This design was run with a modified .lib file in place of the original IHP SG13G2 PDK's. Gate delays, capacitances and power were changed (see the excerpt below), so these are not the results of the original IHP SG13G2. The PDK's .lef, .gds and wire RC files are unchanged.

[src/rtl/neuron_layer_sched.sv]
// neuron_layer_sched: one shared 3-input MAC + ReLU datapath, time-multiplexed
// across N_NEURONS logical neurons. Per-neuron weights/bias live in lane
// register instances written through the cfg port; each accepted input vector
// produces N_NEURONS results in index order on a valid/ready stream.
// Build option: define NEURON_SCHED_SAT_EN for saturating products/accumulates
// instead of modulo-2**32 wrap-around (latency is the same either way).

package neuron_layer_sched_pkg;

    // Stored parameters of one logical neuron.
    typedef struct packed {
        logic [31:0] w1;
        logic [31:0] w2;
        logic [31:0] w3;
        logic [31:0] bias;
    } nrn_cfg_t;

    // Write request as seen by a single lane (we already qualified by index).
    typedef struct packed {
        logic        we;
        logic [1:0]  sel;
        logic [31:0] data;
    } cfg_req_t;

endpackage

// Register file slice for one neuron.
module neuron_layer_sched_lane
    import neuron_layer_sched_pkg::*;
(
    input  logic     clk,
    input  logic     rst_n,
    input  cfg_req_t req,
    output nrn_cfg_t cfg
);

    // Field write; the parent only raises we for the addressed, accepted write.
    always_ff @(posedge clk or negedge rst_n) begin
        if (!rst_n) begin
            cfg <= '0;
        end else if (req.we) begin
            case (req.sel)
                2'd0:    cfg.w1   <= req.data;
                2'd1:    cfg.w2   <= req.data;
                2'd2:    cfg.w3   <= req.data;
                default: cfg.bias <= req.data;
            endcase
        end
    end

endmodule

module neuron_layer_sched
    import neuron_layer_sched_pkg::*;
#(
    parameter int N_NEURONS = 4,
    parameter int IDX_W     = 2
) (
    input  logic             clk,
    input  logic             rst_n,
    input  logic             cfg_we,
    input  logic [IDX_W-1:0] cfg_idx,
    input  logic [1:0]       cfg_sel,
    input  logic [31:0]      cfg_data,
    output logic             cfg_drop,
    input  logic             in_valid,
    output logic             in_ready,
    input  logic [31:0]      in1,
    input  logic [31:0]      in2,
    input  logic [31:0]      in3,
    output logic             out_valid,
    input  logic             out_ready,
    output logic [31:0]      out_data,
    output logic [IDX_W-1:0] out_idx,
    output logic             out_last,
    output logic             busy
);

    typedef enum logic [2:0] {IDLE, MAC0, MAC1, MAC2, ACT, HOLD} state_t;

    state_t                  state;
    logic [IDX_W-1:0]        n;
    logic [IDX_W-1:0]        n_inc;
    logic                    n_is_last;
    logic [31:0]             acc;
    logic [31:0]             acc_nxt;
    logic [31:0]             in1_q, in2_q, in3_q;
    logic [31:0]             cur_w1, cur_w2, cur_w3;
    logic [31:0]             nxt_bias;
    logic [31:0]             mac_w, mac_x;
    logic                    accept;
    logic                    idx_ok;
    logic                    cfg_ok;
    nrn_cfg_t [N_NEURONS-1:0] lane_cfg;

    assign in_ready  = (state == IDLE);
    assign busy      = (state != IDLE);
    assign accept    = in_valid && in_ready;
    assign n_inc     = n + IDX_W'(1);
    assign n_is_last = (n == IDX_W'(N_NEURONS - 1));

    // A write lands only while idle, with no competing accept, to a real neuron.
    assign idx_ok = (32'(cfg_idx) < 32'(N_NEURONS));
    assign cfg_ok = cfg_we && in_ready && !in_valid && idx_ok;

    for (genvar i = 0; i < N_NEURONS; i++) begin : g_lane
        cfg_req_t req;
        assign req.we   = cfg_ok && (cfg_idx == IDX_W'(i));
        assign req.sel  = cfg_sel;
        assign req.data = cfg_data;

        neuron_layer_sched_lane u_lane (
            .clk   (clk),
            .rst_n (rst_n),
            .req   (req),
            .cfg   (lane_cfg[i])
        );
    end

    // Weight read for the current neuron and bias preload for the next one.
    always_comb begin
        cur_w1   = '0;
        cur_w2   = '0;
        cur_w3   = '0;
        nxt_bias = '0;
        for (int i = 0; i < N_NEURONS; i++) begin
            if (n == IDX_W'(i)) begin
                cur_w1 = lane_cfg[i].w1;
                cur_w2 = lane_cfg[i].w2;
                cur_w3 = lane_cfg[i].w3;
            end
            if (n_inc == IDX_W'(i)) begin
                nxt_bias = lane_cfg[i].bias;
            end
        end
    end

    // Operand pair for the MAC step selected by the current state.
    always_comb begin
        mac_w = cur_w1;
        mac_x = in1_q;
        case (state)
            MAC1: begin
                mac_w = cur_w2;
                mac_x = in2_q;
            end
            MAC2: begin
                mac_w = cur_w3;
                mac_x = in3_q;
            end
            default: ;
        endcase
    end

`ifdef NEURON_SCHED_SAT_EN
    logic [63:0] prod_full;
    logic [31:0] prod_sat;
    logic [32:0] sum_ext;

    // Full-width signed product and sum, both clamped to the signed 32-bit range.
    always_comb begin
        prod_full = {{32{mac_w[31]}}, mac_w} * {{32{mac_x[31]}}, mac_x};
        if (prod_full[63:31] != {33{prod_full[63]}}) begin
            prod_sat = prod_full[63] ? 32'h8000_0000 : 32'h7FFF_FFFF;
        end else begin
            prod_sat = prod_full[31:0];
        end
        sum_ext = {acc[31], acc} + {prod_sat[31], prod_sat};
        if (sum_ext[32] != sum_ext[31]) begin
            acc_nxt = sum_ext[32] ? 32'h8000_0000 : 32'h7FFF_FFFF;
        end else begin
            acc_nxt = sum_ext[31:0];
        end
    end
`else
    logic [31:0] prod_lo;

    // Low 32 bits of the product are identical for signed and unsigned operands.
    always_comb begin
        prod_lo = mac_w * mac_x;
        acc_nxt = acc + prod_lo;
    end
`endif

    // Scheduler FSM: bias preload, three MAC cycles, ReLU, then hold for the consumer.
    always_ff @(posedge clk or negedge rst_n) begin
        if (!rst_n) begin
            state     <= IDLE;
            n         <= '0;
            acc       <= '0;
            in1_q     <= '0;
            in2_q     <= '0;
            in3_q     <= '0;
            out_valid <= 1'b0;
            out_data  <= '0;
            out_idx   <= '0;
            out_last  <= 1'b0;
        end else begin
            case (state)
                IDLE: begin
                    if (accept) begin
                        in1_q <= in1;
                        in2_q <= in2;
                        in3_q <= in3;
                        n     <= '0;
                        acc   <= lane_cfg[0].bias;
                        state <= MAC0;
                    end
                end
                MAC0: begin
                    acc   <= acc_nxt;
                    state <= MAC1;
                end
                MAC1: begin
                    acc   <= acc_nxt;
                    state <= MAC2;
                end
                MAC2: begin
                    acc   <= acc_nxt;
                    state <= ACT;
                end
                ACT: begin
                    out_data  <= acc[31] ? 32'd0 : acc;
                    out_idx   <= n;
                    out_last  <= n_is_last;
                    out_valid <= 1'b1;
                    state     <= HOLD;
                end
                HOLD: begin
                    if (out_ready) begin
                        out_valid <= 1'b0;
                        if (n_is_last) begin
                            state <= IDLE;
                        end else begin
                            n     <= n_inc;
                            acc   <= nxt_bias;
                            state <= MAC0;
                        end
                    end
                end
                default: state <= IDLE;
            endcase
        end
    end

    // One-cycle flag for every write strobe that did not land.
    always_ff @(posedge clk or negedge rst_n) begin
        if (!rst_n) begin
            cfg_drop <= 1'b0;
        end else begin
            cfg_drop <= cfg_we && !cfg_ok;
        end
    end

endmodule
[config.mk]
export PLATFORM = ihp-sg13g2
export DESIGN_NAME = neuron_layer_sched
export DESIGN_NICKNAME = d
export VERILOG_FILES = /design/src/rtl/neuron_layer_sched.sv
export SDC_FILE = /design/constraint.sdc
export NUM_CORES = 2
export LEC_CHECK = 0
export BUFFER_PORTS_ARGS = -buffer_cell sg13g2_buf_2
export CAP_MARGIN = 20
export CORE_UTILIZATION = 64
export CTS_CLUSTER_SIZE = 8
export DETAILED_ROUTE_END_ITERATION = 6
export GPL_ROUTABILITY_DRIVEN = 0
export LIB_FILES = /design/modified/sg13g2_stdcell_typ_1p20V_25C.lib
export PLACE_DENSITY_LB_ADDON = 0.05
export SYNTH_ARGS = -nofsm -noshare
export SYNTH_HDL_FRONTEND = slang
export SYNTH_SLANG_ARGS = --single-unit
[constraint.sdc]
create_clock -name clk -period 5.38 [get_ports clk]
set_clock_uncertainty 0.2 [all_clocks]
set_input_delay 0.269 -clock clk [delete_from_list [all_inputs] [get_ports clk]]
set_output_delay 0.269 -clock clk [all_outputs]
set_load 0.05 [all_outputs]
[ihp-sg13g2_excerpts/config.mk]
# Excerpt of ihp-sg13g2/config.mk
# A value set with ?= is a default, which the design's own settings replace.
export DONT_USE_CELLS += \
sg13g2_lgcp_1 \
sg13g2_sighold \
sg13g2_slgcp_1 \
sg13g2_dfrbp_2
export IO_PLACER_V ?= Metal2
export IO_PLACER_H ?= Metal3
export CORE_MARGIN ?= 17.5
export PLACE_DENSITY ?= 0.65
export MIN_ROUTING_LAYER    ?= Metal2
export MAX_ROUTING_LAYER    ?= Metal5
[ihp-sg13g2_excerpts/tech.lef]
# Excerpt of ihp-sg13g2/lef/sg13g2_tech.lef
LAYER Metal2
  TYPE ROUTING ;
  DIRECTION VERTICAL ;
  PITCH 0.48 ;
  WIDTH 0.20 ;
END Metal2
LAYER Metal3
  TYPE ROUTING ;
  DIRECTION HORIZONTAL ;
  PITCH 0.42 ;
  WIDTH 0.20 ;
END Metal3
LAYER Metal4
  TYPE ROUTING ;
  DIRECTION VERTICAL ;
  PITCH 0.48 ;
  WIDTH 0.20 ;
END Metal4
LAYER Metal5
  TYPE ROUTING ;
  DIRECTION HORIZONTAL ;
  PITCH 0.42 ;
  WIDTH 0.20 ;
END Metal5
# Excerpt of ihp-sg13g2/lef/sg13g2_stdcell.lef
SITE CoreSite
  CLASS CORE ;
  SIZE 0.48 BY 3.78 ;
END CoreSite
[ihp-sg13g2_excerpts/setRC.tcl]
# Excerpt of ihp-sg13g2/setRC.tcl
# kohm/um and pF/um, for estimates until the routed wires are extracted.
set_layer_rc -layer Metal2 -resistance 2.53519E-03 -capacitance 1.69121E-04
set_layer_rc -layer Metal3 -resistance 1.54329E-03 -capacitance 1.82832E-04
set_layer_rc -layer Metal4 -resistance 6.31424E-04 -capacitance 1.66454E-04
set_layer_rc -layer Metal5 -resistance 6.84051E-04 -capacitance 8.57431E-05
set_wire_rc -signal -resistance 2.07259E-03 -capacitance 1.73072E-04
set_wire_rc -clock -resistance 2.48603E-03 -capacitance 1.44812E-04
[ihp-sg13g2_excerpts/modified/cells.lib]
/* Modified .lib (not the original IHP SG13G2 values) */
/* Excerpt of the modified library that the flow read. It holds, for a selection of cell families,
   the type with the most instances after synthesis. It also covers part of the worst setup path
   after layout. Delay tables are given for some arcs of that path, cut to the rows and columns near
   its slews and loads. Where several tables fit an arc's edges, the slowest sets its delay; tables
   that set no delay on this path are left out. The other tables are samples, cut to their first
   index points. Other cells, attributes and tables are omitted. */
/* /design/modified/sg13g2_stdcell_typ_1p20V_25C.lib (modified) */
library (sg13g2_stdcell_typ_1p20V_25C) {
  delay_model : table_lookup;
  capacitive_load_unit (1,pf);
  leakage_power_unit : "1pW";
  time_unit : "1ns";
  voltage_unit : "1V";
  nom_voltage : 1.2;
  power_lut_template (POWER_7x7ds1) {
    variable_1 : input_transition_time;
    variable_2 : total_output_net_capacitance;
  }
  lu_table_template (TIMING_DELAY_7x7ds1) {
    variable_1 : input_net_transition;
    variable_2 : total_output_net_capacitance;
  }
  power_lut_template (passive_POWER_7x1ds1) {
    variable_1 : input_transition_time;
  }
  cell (sg13g2_a21o_2) {
    area : 14.5152;
    pin (X) {
      direction : "output";
      function : "((A1*A2)+B1)";
      timing () {
        related_pin : "A2";
        timing_sense : positive_unate;
        timing_type : combinational;
        when : "!B1";
        cell_rise (TIMING_DELAY_7x7ds1) {
          index_1 ("0.0186, 0.0966");
          index_2 ("0.001, 0.0468");
          values ( \
            "0.0900747, 0.167416", \
            "0.124156, 0.202096" \
          );
        }
      }
    }
    pin (A1) {
      direction : "input";
      capacitance : 0.0029567;
      rise_capacitance : 0.00292193;
      fall_capacitance : 0.00299149;
    }
    pin (A2) {
      direction : "input";
      capacitance : 0.00295023;
      rise_capacitance : 0.00297784;
      fall_capacitance : 0.00292262;
    }
    pin (B1) {
      direction : "input";
      capacitance : 0.0028035;
      rise_capacitance : 0.00285118;
      fall_capacitance : 0.00275583;
    }
  }
  cell (sg13g2_a21oi_1) {
    area : 9.072;
    cell_leakage_power : 83.5682;
    pin (Y) {
      direction : "output";
      function : "!((A1*A2)+B1)";
    }
    pin (A1) {
      direction : "input";
      capacitance : 0.0030742;
      rise_capacitance : 0.00304564;
      fall_capacitance : 0.00310276;
    }
    pin (A2) {
      direction : "input";
      capacitance : 0.00311048;
      rise_capacitance : 0.00315774;
      fall_capacitance : 0.00306322;
    }
    pin (B1) {
      direction : "input";
      capacitance : 0.00293586;
      rise_capacitance : 0.00300778;
      fall_capacitance : 0.00286395;
    }
  }
  cell (sg13g2_and2_1) {
    area : 9.072;
    cell_leakage_power : 194.03;
    pin (X) {
      direction : "output";
      function : "(A*B)";
    }
    pin (A) {
      direction : "input";
      capacitance : 0.00256799;
      rise_capacitance : 0.00256981;
      fall_capacitance : 0.00256615;
    }
    pin (B) {
      direction : "input";
      capacitance : 0.00256148;
      rise_capacitance : 0.00261539;
      fall_capacitance : 0.00250757;
    }
  }
  cell (sg13g2_and4_2) {
    area : 16.3296;
    pin (X) {
      direction : "output";
      function : "(A*B*C*D)";
      timing () {
        related_pin : "D";
        timing_sense : positive_unate;
        timing_type : combinational;
        cell_fall (TIMING_DELAY_7x7ds1) {
          index_1 ("0.0966, 0.174, 0.3294");
          index_2 ("0.001, 0.0468, 0.078");
          values ( \
            "0.0805988, 0.123302, 0.145686", \
            "0.100216, 0.143922, 0.166407", \
            "0.130133, 0.176155, 0.19878" \
          );
        }
      }
    }
    pin (A) {
      direction : "input";
      capacitance : 0.00239741;
      rise_capacitance : 0.0023886;
      fall_capacitance : 0.00240622;
    }
    pin (B) {
      direction : "input";
      capacitance : 0.00251751;
      rise_capacitance : 0.00255704;
      fall_capacitance : 0.00247798;
    }
    pin (C) {
      direction : "input";
      capacitance : 0.00251529;
      rise_capacitance : 0.00256418;
      fall_capacitance : 0.00246641;
    }
    pin (D) {
      direction : "input";
      capacitance : 0.00252207;
      rise_capacitance : 0.00258046;
      fall_capacitance : 0.00246368;
    }
  }
  cell (sg13g2_buf_1) {
    area : 7.2576;
    cell_leakage_power : 91.5631;
    pin (X) {
      direction : "output";
      function : "A";
    }
    pin (A) {
      direction : "input";
      capacitance : 0.00230866;
      rise_capacitance : 0.00233858;
      fall_capacitance : 0.00227873;
    }
  }
  cell (sg13g2_buf_2) {
    area : 9.072;
    pin (X) {
      direction : "output";
      function : "A";
      timing () {
        related_pin : "A";
        timing_sense : positive_unate;
        timing_type : combinational;
        cell_rise (TIMING_DELAY_7x7ds1) {
          index_1 ("0.0966, 0.174, 0.3294, 0.6408");
          index_2 ("0.001, 0.0468");
          values ( \
            "0.0972487, 0.171312", \
            "0.122442, 0.198046", \
            "0.158904, 0.238906", \
            "0.208974, 0.299259" \
          );
        }
      }
    }
    pin (A) {
      direction : "input";
      capacitance : 0.00267165;
      rise_capacitance : 0.00271626;
      fall_capacitance : 0.00262703;
    }
  }
  cell (sg13g2_dfrbpq_1) {
    area : 48.9888;
    cell_leakage_power : 536.042;
    pin (Q) {
      direction : "output";
      function : "IQ";
    }
    pin (CLK) {
      direction : "input";
      capacitance : 0.00249271;
      rise_capacitance : 0.00267242;
      fall_capacitance : 0.00228306;
      internal_power () {
        rise_power (passive_POWER_7x1ds1) {
          index_1 ("0.0186, 0.0966, 0.174");
          values ( \
            "0.0121515, 0.0117266, 0.0117556" \
          );
        }
      }
    }
    pin (D) {
      direction : "input";
      capacitance : 0.00127766;
      rise_capacitance : 0.00126858;
      fall_capacitance : 0.00128675;
    }
    pin (RESET_B) {
      direction : "input";
      capacitance : 0.00457799;
      rise_capacitance : 0.00458693;
      fall_capacitance : 0.00457054;
    }
    ff (IQ,IQN) {
      clear : "RESET_B'";
      clocked_on : "CLK";
      next_state : "D";
    }
  }
  cell (sg13g2_dfrbpq_2) {
    area : 50.8032;
    pin (Q) {
      direction : "output";
      function : "IQ";
      timing () {
        related_pin : "CLK";
        timing_sense : non_unate;
        timing_type : rising_edge;
        cell_fall (TIMING_DELAY_7x7ds1) {
          index_1 ("0.0186, 0.0966");
          index_2 ("0.001, 0.0468");
          values ( \
            "0.181808, 0.249794", \
            "0.222767, 0.290675" \
          );
        }
      }
    }
    pin (CLK) {
      direction : "input";
      capacitance : 0.00250115;
      rise_capacitance : 0.00268116;
      fall_capacitance : 0.00229114;
    }
    pin (D) {
      direction : "input";
      capacitance : 0.00128095;
      rise_capacitance : 0.001272;
      fall_capacitance : 0.00128992;
    }
    pin (RESET_B) {
      direction : "input";
      capacitance : 0.00461765;
      rise_capacitance : 0.00462697;
      fall_capacitance : 0.00460988;
    }
    ff (IQ,IQN) {
      clear : "RESET_B'";
      clocked_on : "CLK";
      next_state : "D";
    }
  }
  cell (sg13g2_inv_1) {
    area : 5.4432;
    cell_leakage_power : 45.3623;
    pin (Y) {
      direction : "output";
      function : "!(A)";
      timing () {
        related_pin : "A";
        timing_sense : negative_unate;
        timing_type : combinational;
        cell_rise (TIMING_DELAY_7x7ds1) {
          index_1 ("0.0186, 0.0966");
          index_2 ("0.001, 0.0234, 0.039");
          values ( \
            "0.0201534, 0.083199, 0.125574", \
            "0.0390367, 0.124831, 0.168895" \
          );
        }
      }
    }
    pin (A) {
      direction : "input";
      capacitance : 0.00252336;
      rise_capacitance : 0.0025689;
      fall_capacitance : 0.00247782;
    }
  }
  cell (sg13g2_mux2_1) {
    area : 18.144;
    cell_leakage_power : 253.729;
    pin (X) {
      direction : "output";
      function : "(!S*A0)+(S*A1)";
      timing () {
        related_pin : "A0";
        timing_sense : positive_unate;
        timing_type : combinational;
        cell_fall (TIMING_DELAY_7x7ds1) {
          index_1 ("0.0186, 0.0966");
          index_2 ("0.001, 0.0234");
          values ( \
            "0.0728891, 0.128712", \
            "0.0965873, 0.153228" \
          );
        }
      }
      internal_power () {
        related_pin : "S";
        rise_power (POWER_7x7ds1) {
          index_1 ("0.0186, 0.0966");
          index_2 ("0.001, 0.0234");
          values ( \
            "0.00998445, 0.0104031", \
            "0.00988397, 0.0102814" \
          );
        }
      }
    }
    pin (A0) {
      direction : "input";
      capacitance : 0.00230786;
      rise_capacitance : 0.0023431;
      fall_capacitance : 0.00227261;
    }
    pin (A1) {
      direction : "input";
      capacitance : 0.00239423;
      rise_capacitance : 0.00242933;
      fall_capacitance : 0.00235913;
    }
    pin (S) {
      direction : "input";
      capacitance : 0.00419176;
      rise_capacitance : 0.00423017;
      fall_capacitance : 0.00415334;
    }
  }
  cell (sg13g2_nand2_1) {
    area : 7.2576;
    cell_leakage_power : 129.181;
    pin (Y) {
      direction : "output";
      function : "!(A*B)";
    }
    pin (A) {
      direction : "input";
      capacitance : 0.00259734;
      rise_capacitance : 0.00263488;
      fall_capacitance : 0.0025598;
    }
    pin (B) {
      direction : "input";
      capacitance : 0.00268031;
      rise_capacitance : 0.00278643;
      fall_capacitance : 0.00257418;
    }
  }
  cell (sg13g2_nand3_1) {
    area : 9.072;
    pin (Y) {
      direction : "output";
      function : "!(A*B*C)";
      timing () {
        related_pin : "A";
        timing_sense : negative_unate;
        timing_type : combinational;
        cell_rise (TIMING_DELAY_7x7ds1) {
          index_1 ("0.0966, 0.174");
          index_2 ("0.001, 0.0234, 0.039");
          values ( \
            "0.0502801, 0.135015, 0.180537", \
            "0.0622634, 0.169853, 0.220621" \
          );
        }
      }
    }
    pin (A) {
      direction : "input";
      capacitance : 0.00259179;
      rise_capacitance : 0.00262417;
      fall_capacitance : 0.00255942;
    }
    pin (B) {
      direction : "input";
      capacitance : 0.00270854;
      rise_capacitance : 0.00280342;
      fall_capacitance : 0.00261366;
    }
    pin (C) {
      direction : "input";
      capacitance : 0.00268125;
      rise_capacitance : 0.00279023;
      fall_capacitance : 0.00257228;
    }
  }
  cell (sg13g2_nor2_1) {
    area : 7.2576;
    cell_leakage_power : 67.9973;
    pin (Y) {
      direction : "output";
      function : "!(A+B)";
    }
    pin (A) {
      direction : "input";
      capacitance : 0.00285824;
      rise_capacitance : 0.00283145;
      fall_capacitance : 0.00288503;
    }
    pin (B) {
      direction : "input";
      capacitance : 0.00274392;
      rise_capacitance : 0.0028132;
      fall_capacitance : 0.00267462;
    }
  }
  cell (sg13g2_nor2_2) {
    area : 10.8864;
    pin (Y) {
      direction : "output";
      function : "!(A+B)";
      timing () {
        related_pin : "B";
        timing_sense : negative_unate;
        timing_type : combinational;
        cell_rise (TIMING_DELAY_7x7ds1) {
          index_1 ("0.0186, 0.0966");
          index_2 ("0.001, 0.0234, 0.039");
          values ( \
            "0.03572, 0.114215, 0.166721", \
            "0.0593226, 0.153228, 0.206914" \
          );
        }
      }
    }
    pin (A) {
      direction : "input";
      capacitance : 0.00545512;
      rise_capacitance : 0.00541214;
      fall_capacitance : 0.0054981;
    }
    pin (B) {
      direction : "input";
      capacitance : 0.00526806;
      rise_capacitance : 0.00540605;
      fall_capacitance : 0.00513006;
    }
  }
  cell (sg13g2_o21ai_1) {
    area : 9.072;
    cell_leakage_power : 157.034;
    pin (Y) {
      direction : "output";
      function : "!((A1+A2)*B1)";
      timing () {
        related_pin : "A2";
        timing_sense : negative_unate;
        timing_type : combinational;
        cell_fall (TIMING_DELAY_7x7ds1) {
          index_1 ("0.0186, 0.0966, 0.174");
          index_2 ("0.001, 0.0234");
          values ( \
            "0.0247731, 0.084214", \
            "0.0394163, 0.106307", \
            "0.0474209, 0.124521" \
          );
        }
      }
    }
    pin (A1) {
      direction : "input";
      capacitance : 0.00323669;
      rise_capacitance : 0.00332561;
      fall_capacitance : 0.00314776;
    }
    pin (A2) {
      direction : "input";
      capacitance : 0.00320698;
      rise_capacitance : 0.00338644;
      fall_capacitance : 0.00302751;
    }
    pin (B1) {
      direction : "input";
      capacitance : 0.00308124;
      rise_capacitance : 0.00316764;
      fall_capacitance : 0.00299485;
    }
  }
  cell (sg13g2_or2_1) {
    area : 9.072;
    cell_leakage_power : 162.002;
    pin (X) {
      direction : "output";
      function : "(A+B)";
      timing () {
        related_pin : "A";
        timing_sense : positive_unate;
        timing_type : combinational;
        cell_rise (TIMING_DELAY_7x7ds1) {
          index_1 ("0.0186, 0.0966, 0.174");
          index_2 ("0.001, 0.0234");
          values ( \
            "0.0428387, 0.0929792", \
            "0.0710831, 0.121621", \
            "0.0892977, 0.140497" \
          );
        }
      }
    }
    pin (A) {
      direction : "input";
      capacitance : 0.00259219;
      rise_capacitance : 0.00258227;
      fall_capacitance : 0.0026021;
    }
    pin (B) {
      direction : "input";
      capacitance : 0.00241198;
      rise_capacitance : 0.00246641;
      fall_capacitance : 0.00235753;
    }
  }
  cell (sg13g2_tielo) {
    area : 7.2576;
    cell_leakage_power : 79.2518;
    pin (L_LO) {
      direction : "output";
      function : "0";
    }
  }
  cell (sg13g2_xnor2_1) {
    area : 14.5152;
    cell_leakage_power : 161.657;
    pin (Y) {
      direction : "output";
      function : "!(A^B)";
      timing () {
        related_pin : "B";
        timing_sense : non_unate;
        timing_type : combinational;
        cell_rise (TIMING_DELAY_7x7ds1) {
          index_1 ("0.0186, 0.0966, 0.174");
          index_2 ("0.001, 0.0234");
          values ( \
            "0.0461972, 0.176606", \
            "0.0739303, 0.211899", \
            "0.0913234, 0.245487" \
          );
        }
      }
      internal_power () {
        related_pin : "B";
        rise_power (POWER_7x7ds1) {
          index_1 ("0.0186, 0.0966");
          index_2 ("0.001, 0.0234, 0.039");
          values ( \
            "0.00970469, 0.00966435, 0.00944418", \
            "0.00929331, 0.00948565, 0.00943891" \
          );
        }
      }
    }
    pin (A) {
      direction : "input";
      capacitance : 0.00590288;
      rise_capacitance : 0.00593773;
      fall_capacitance : 0.00586803;
    }
    pin (B) {
      direction : "input";
      capacitance : 0.00534273;
      rise_capacitance : 0.00536509;
      fall_capacitance : 0.00532036;
    }
  }
}
Results with the modified .lib:
# Cells and area after synthesis, for the excerpt's cell types
# synth_cells_by_type
lib_cell	n	total_area_um2
mux2_1	753	13662.4
xnor2_1	710	10305.8
nand2_1	695	5044.0
dfrbpq_1	681	33361.4
nor2_1	576	4180.4
o21ai_1	546	4953.3
buf_1	452	3280.4
a21oi_1	393	3565.3
buf_2	178	1614.8
nand3_1	134	1215.6
and2_1	119	1079.6
or2_1	90	816.5
inv_1	70	381.0
nor2_2	43	468.1
a21o_2	4	58.1
tielo	1	7.3
other types (29)	1569	22145.9
total	7014	106139.9

# Worst setup path after layout, arc by arc
# Extracted parasitics: loads include the wires, and delays are computed at the effective capacitance, not at the whole load.
# layout_path_start
kind	register -> register
launch_clk_at_ns	0.3676
# layout_path_arcs
lib_cell	arc	edges	wire_delay_in_ns	in_slew_ns	fanout	output_load_pF	cell_delay_ns
dfrbpq_2	CLK to Q	rise to fall	0.0000	0.0241	2	0.0215	0.2150
buf_16	A to X	fall to fall	0.0002	0.0497	8	0.1263	0.0978
buf_16	A to X	fall to fall	0.0138	0.0494	2	0.0175	0.0839
nor2b_2	A to Y	fall to rise	0.0002	0.0212	3	0.0258	0.1210
nand3_1	A to Y	rise to fall	0.0008	0.1385	2	0.0204	0.2192
and4_2	D to X	fall to fall	0.0005	0.2036	2	0.0374	0.1399
a22oi_1	A2 to Y	fall to rise	0.0019	0.0490	2	0.0139	0.1492
xor2_1	A to X	rise to rise	0.0002	0.1512	2	0.0146	0.2025
xnor2_1	B to Y	rise to rise	0.0002	0.1475	3	0.0145	0.1750
buf_2	A to X	rise to rise	0.0002	0.1549	1	0.0112	0.1329
xnor2_1	A to Y	rise to rise	0.0002	0.0406	6	0.0252	0.2013
buf_1	A to X	rise to rise	0.0005	0.2269	1	0.0071	0.1375
[19 not listed]	--	--	--	--	--	--	--
buf_2	A to X	rise to rise	0.0008	0.3408	3	0.0146	0.1844
a21o_2	A2 to X	rise to rise	0.0002	0.0536	2	0.0072	0.1158
nand3_1	A to Y	rise to fall	0.0001	0.0362	2	0.0115	0.1168
nand3_1	A to Y	fall to rise	0.0001	0.1178	1	0.0046	0.0684
a221oi_1	A1 to Y	rise to fall	0.0000	0.0521	1	0.0043	0.0819
buf_2	A to X	fall to fall	0.0000	0.0761	3	0.0189	0.1166
nor2_2	B to Y	fall to rise	0.0002	0.0437	2	0.0076	0.0679
nor2b_1	A to Y	rise to fall	0.0000	0.0740	1	0.0068	0.0633
a21oi_2	B1 to Y	fall to rise	0.0001	0.0432	1	0.0090	0.0726
xnor2_1	B to Y	rise to rise	0.0002	0.0691	1	0.0090	0.1123
o21ai_1	A2 to Y	rise to fall	0.0001	0.1048	1	0.0030	0.0464
mux2_1	A0 to X	fall to fall	0.0000	0.0342	1	0.0028	0.0820
# layout_path_end
t_arrival_ns	5.7419
required_time_ns	5.4276
slack_ns	-0.3144

Results with the modified .lib:
==> summary.txt <==
GRT
  • Metal4 usage: around 2.1%
  • Metal2 Use GR: between 40% and 50%
  • GR Metal3 Demand/Resource: between 20% and 30%
  • Vias in the first global route: approximately 55k
  • First-pass GRT wire length: between 400000 and 500000 microns
  • All-layer global routing usage: around 18%
  • Initial antenna violation count: 1
  • GR peak layer: Metal2
  • Grt total ovfl: 0
  • Pin count of the biggest net entering global routing: 17

Clock tree
  • Clk slew on worst S/H paths: around 0.030 ns
  • Sink Count: between 600 and 700
  • Clock tree root driver cell: buf_16
  • Clock Latency Late Sink: between 0.3 and 0.4 ns
  • H-tree levels: 4
  • CTS tree: built
  • Clock Path Buffers: 3
  • TritonCTS Buffers: a little over 100

Final layout
  • Fraction of layout cells with a size suffix above 1: between 10% and 20%
  • Area growth syn-to-layout: 16.99%
  • Antenna cells: 0
  • Final instance count without filler cells: between 8k and 9k
  • Fillers: a little over 7k
  • Final #Nets: between 8k and 9k

Die
  • Core Region: 0.1644 sq mm
  • Row Count: ~110
  • Height of the die: ~440 microns
  • Die area: 0.1956 sq mm
  • Ports: between 150 and 200
  • Die W: around 440 microns
  • TAP cells: 0
  • Initial core utilization: between 60 and 70%

Synth
  • Synth area leaders: dfrbpq_1 (31%), mux2_1 (13%), xnor2_1 (9.7%)
  • Multiplexer area fraction after synthesis: between 10% and 20%
  • Avg Inst Size Synth: 15.13 sq um
  • Largest family of logic cells by synthesized area: simple AND/OR/NAND/NOR gates
  • Post-synthesis simple-gate area fraction: a little under a fifth
  • Largest area contributor in the netlist: dfrbpq_1
  • Count leader, synth: mux2_1
  • Main synth FF type: dfrbpq_1
  • Post-synth top cells: mux2_1 (753), xnor2_1 (710), nand2_1 (695)
  • Yosys top cell area share: 31.43%
  • Count of different cell masters after synthesis: 45
  • Mapped Nets: 7151
  • Number of synthesized register bits: between 600 and 700
  • XOR/XNOR Fraction of Synth Area: 12.28%
  • Post-Syn Instances: 7014
  • Mapped cell area: ~0.11 sq mm
  • Yosys Warn Count: 1
  • Register area share after synthesis: approximately a third
  • Compound-gate portion of the synthesized area: 13.37%

STA
  • Worst-Margin Slew: around 1.4 ns
  • Worst Slack Setup Final: -0.3144 ns
  • Slew HR: 45.62%
  • Min Hold Slack: approximately 0.085 ns
  • Final worst path period need: roughly 5.7 ns
  • RSZ-0062 raised after global routing: true
  • # setup viols final: 7
  • Setup tns final: -1.292 ns
  • Max Fclk: roughly 180 MHz
  • Period utilization: 105.8%
  • Max-fanout violation count: 1
  • Slew Viols, Final: 0
  • Final Hold Fails: 0

Routing
  • Post-detailed-route count of antenna-violating nets: 0
  • Via density: approximately 6.7
  • Vias: 57.38k
  • Routed wire length: 276300 microns
  • Drt pass-1 iters: 7
  • Wire per inst: about 32 microns
  • Number of DRC markers in iteration 0: about 4.8k
  • Drt drc: 0

Status
  • Failing checks: fanout limit, setup timing
  • Outcome: complete, but fails checks

Worst setup path
  • Crit path DAT: around 5.7 ns
  • Worst Path Max Fanout: 8
  • Slowest-stage cell, CP: a221oi_1
  • Critical Path RT: approximately 5.4 ns
  • Max stage delay on crit path: ~0.31 ns
  • Critical path type: register to register
  • Most used cell along the critical path: buf_2
  • Crit. End Element: register
  • Type of origin of the critical path: register

Place
  • Hpwl dp: ~220000 microns
  • PortBufs: between 150 and 200
  • Placed Cells: about 8k

Flow run
  • Total of max-cap violations: 0

Min path
  • Hold/Removal Path Class: register to register
-- cell usage in the layout (no fill, tap or decap), types with 141 or more instances in the layout --
master / instances
a21oi_1: 357
nand2_1: 674
nand2b_1: 141
xnor2_1: 710
buf_2: 412
o21ai_1: 546
mux2_1: 750
buf_1: 1649
nor2_1: 549
a21o_1: 174
xor2_1: 188
dfrbpq_1: 678
a22oi_1: 162
-- registers in the layout (all words and copies together), names as in the netlist --
| name | count |
|---|---|
| out_data | 31 |
| out_valid | 1 |
| out_last | 1 |
| in2_q | 32 |
| n | 2 |
| in1_q | 32 |
| state | 3 |
| in3_q | 32 |
| out_idx | 2 |
| acc | 32 |
| g_lane.u_lane.cfg | 512 |
| cfg_drop | 1 |
-- cell families after synthesis --
family                 count (synthesis)
XOR/XNOR                             898
flip-flops                           681
AND/OR/NAND/NOR                     2287
multiplexers                         838
AO/OA/AOI/OAI                       1393
other                                  1
buffers and inverters                916
-- per-stage QoR --
stage / utilization [%] / cell area (sq um) / setup slack, ns
after floorplan: - / 106100 / 0.6500
after detailed placement: 68.76 / 113100 / -0.3311
after global placement: 68.76 / 113100 / -0.1664
after CTS: 74.39 / 122300 / -0.1046
after global routing: 75.52 / 124200 / -0.7461
final: 75.52 / 124200 / -0.3144
-- timing repair --
action	in CTS	in global routing
gates resized for setup	153	142
setup buffers	166	171
hold buffers	131	2
pin swaps	157	240
setup endpoints to repair	7	11
endpoints found under the hold margin	365	2
-- area by class of cell --
| cell class | count | area (sq um) | area share, % |
|---|---|---|---|
| Sequential cell | 681 | 33370 | 26.87 |
| Clock buffer | 113 | 5126 | 4.128 |
| Timing Repair Buffer | 2340 | 21010 | 16.92 |
| Clock inverter | 2 | 18.14 | 0.01461 |
| Tie cell | 1 | 7.258 | 0.005844 |
| Multi-Input combinational cell | 5416 | 64270 | 51.75 |
| Inverter | 70 | 384.7 | 0.3098 |
-- worst max-delay path, delay by kind of cell (launching register included) --
family	cells	cell delay, ns
flip-flops	1	0.22
multiplexers	1	0.08
buffers and inverters	11	1.36
XOR/XNOR	5	0.82
AND/OR/NAND/NOR	14	1.62
AO/OA/AOI/OAI	11	1.25
-- layer usage --
layer   share of wire (%)  wire, microns
Metal2                 47         130200
Metal3                 43         119800
Metal4                9.2          25350
Metal5               0.37           1019
-- path summary, 6_finish.rpt --
| path | start | end | slack, ns | cells after the start |
|---|---|---|---|---|
| setup reg to reg | state[0]$_DFFE_PN0P_ | acc[29]$_DFFE_PN0P_ | -0.31 | 42 |
| hold / removal | out_data[12]$_DFFE_PN0P_ | out_data[12]$_DFFE_PN0P_ | 0.09 | 2 |
| max in group asynchronous | rst_n | g_lane[3].u_lane.cfg[53]$_DFFE_PN0P_ | 3.29 | 7 |
| min in group asynchronous | rst_n | g_lane[0].u_lane.cfg[95]$_DFFE_PN0P_ | 0.22 | 2 |
| hold reg to reg | out_data[12]$_DFFE_PN0P_ | out_data[12]$_DFFE_PN0P_ | 0.09 | 2 |
| setup / recovery | state[0]$_DFFE_PN0P_ | acc[29]$_DFFE_PN0P_ | -0.31 | 42 |
Power is not shown: default switching activity piles up to over one toggle a cycle in this logic, so the estimate is an artifact.
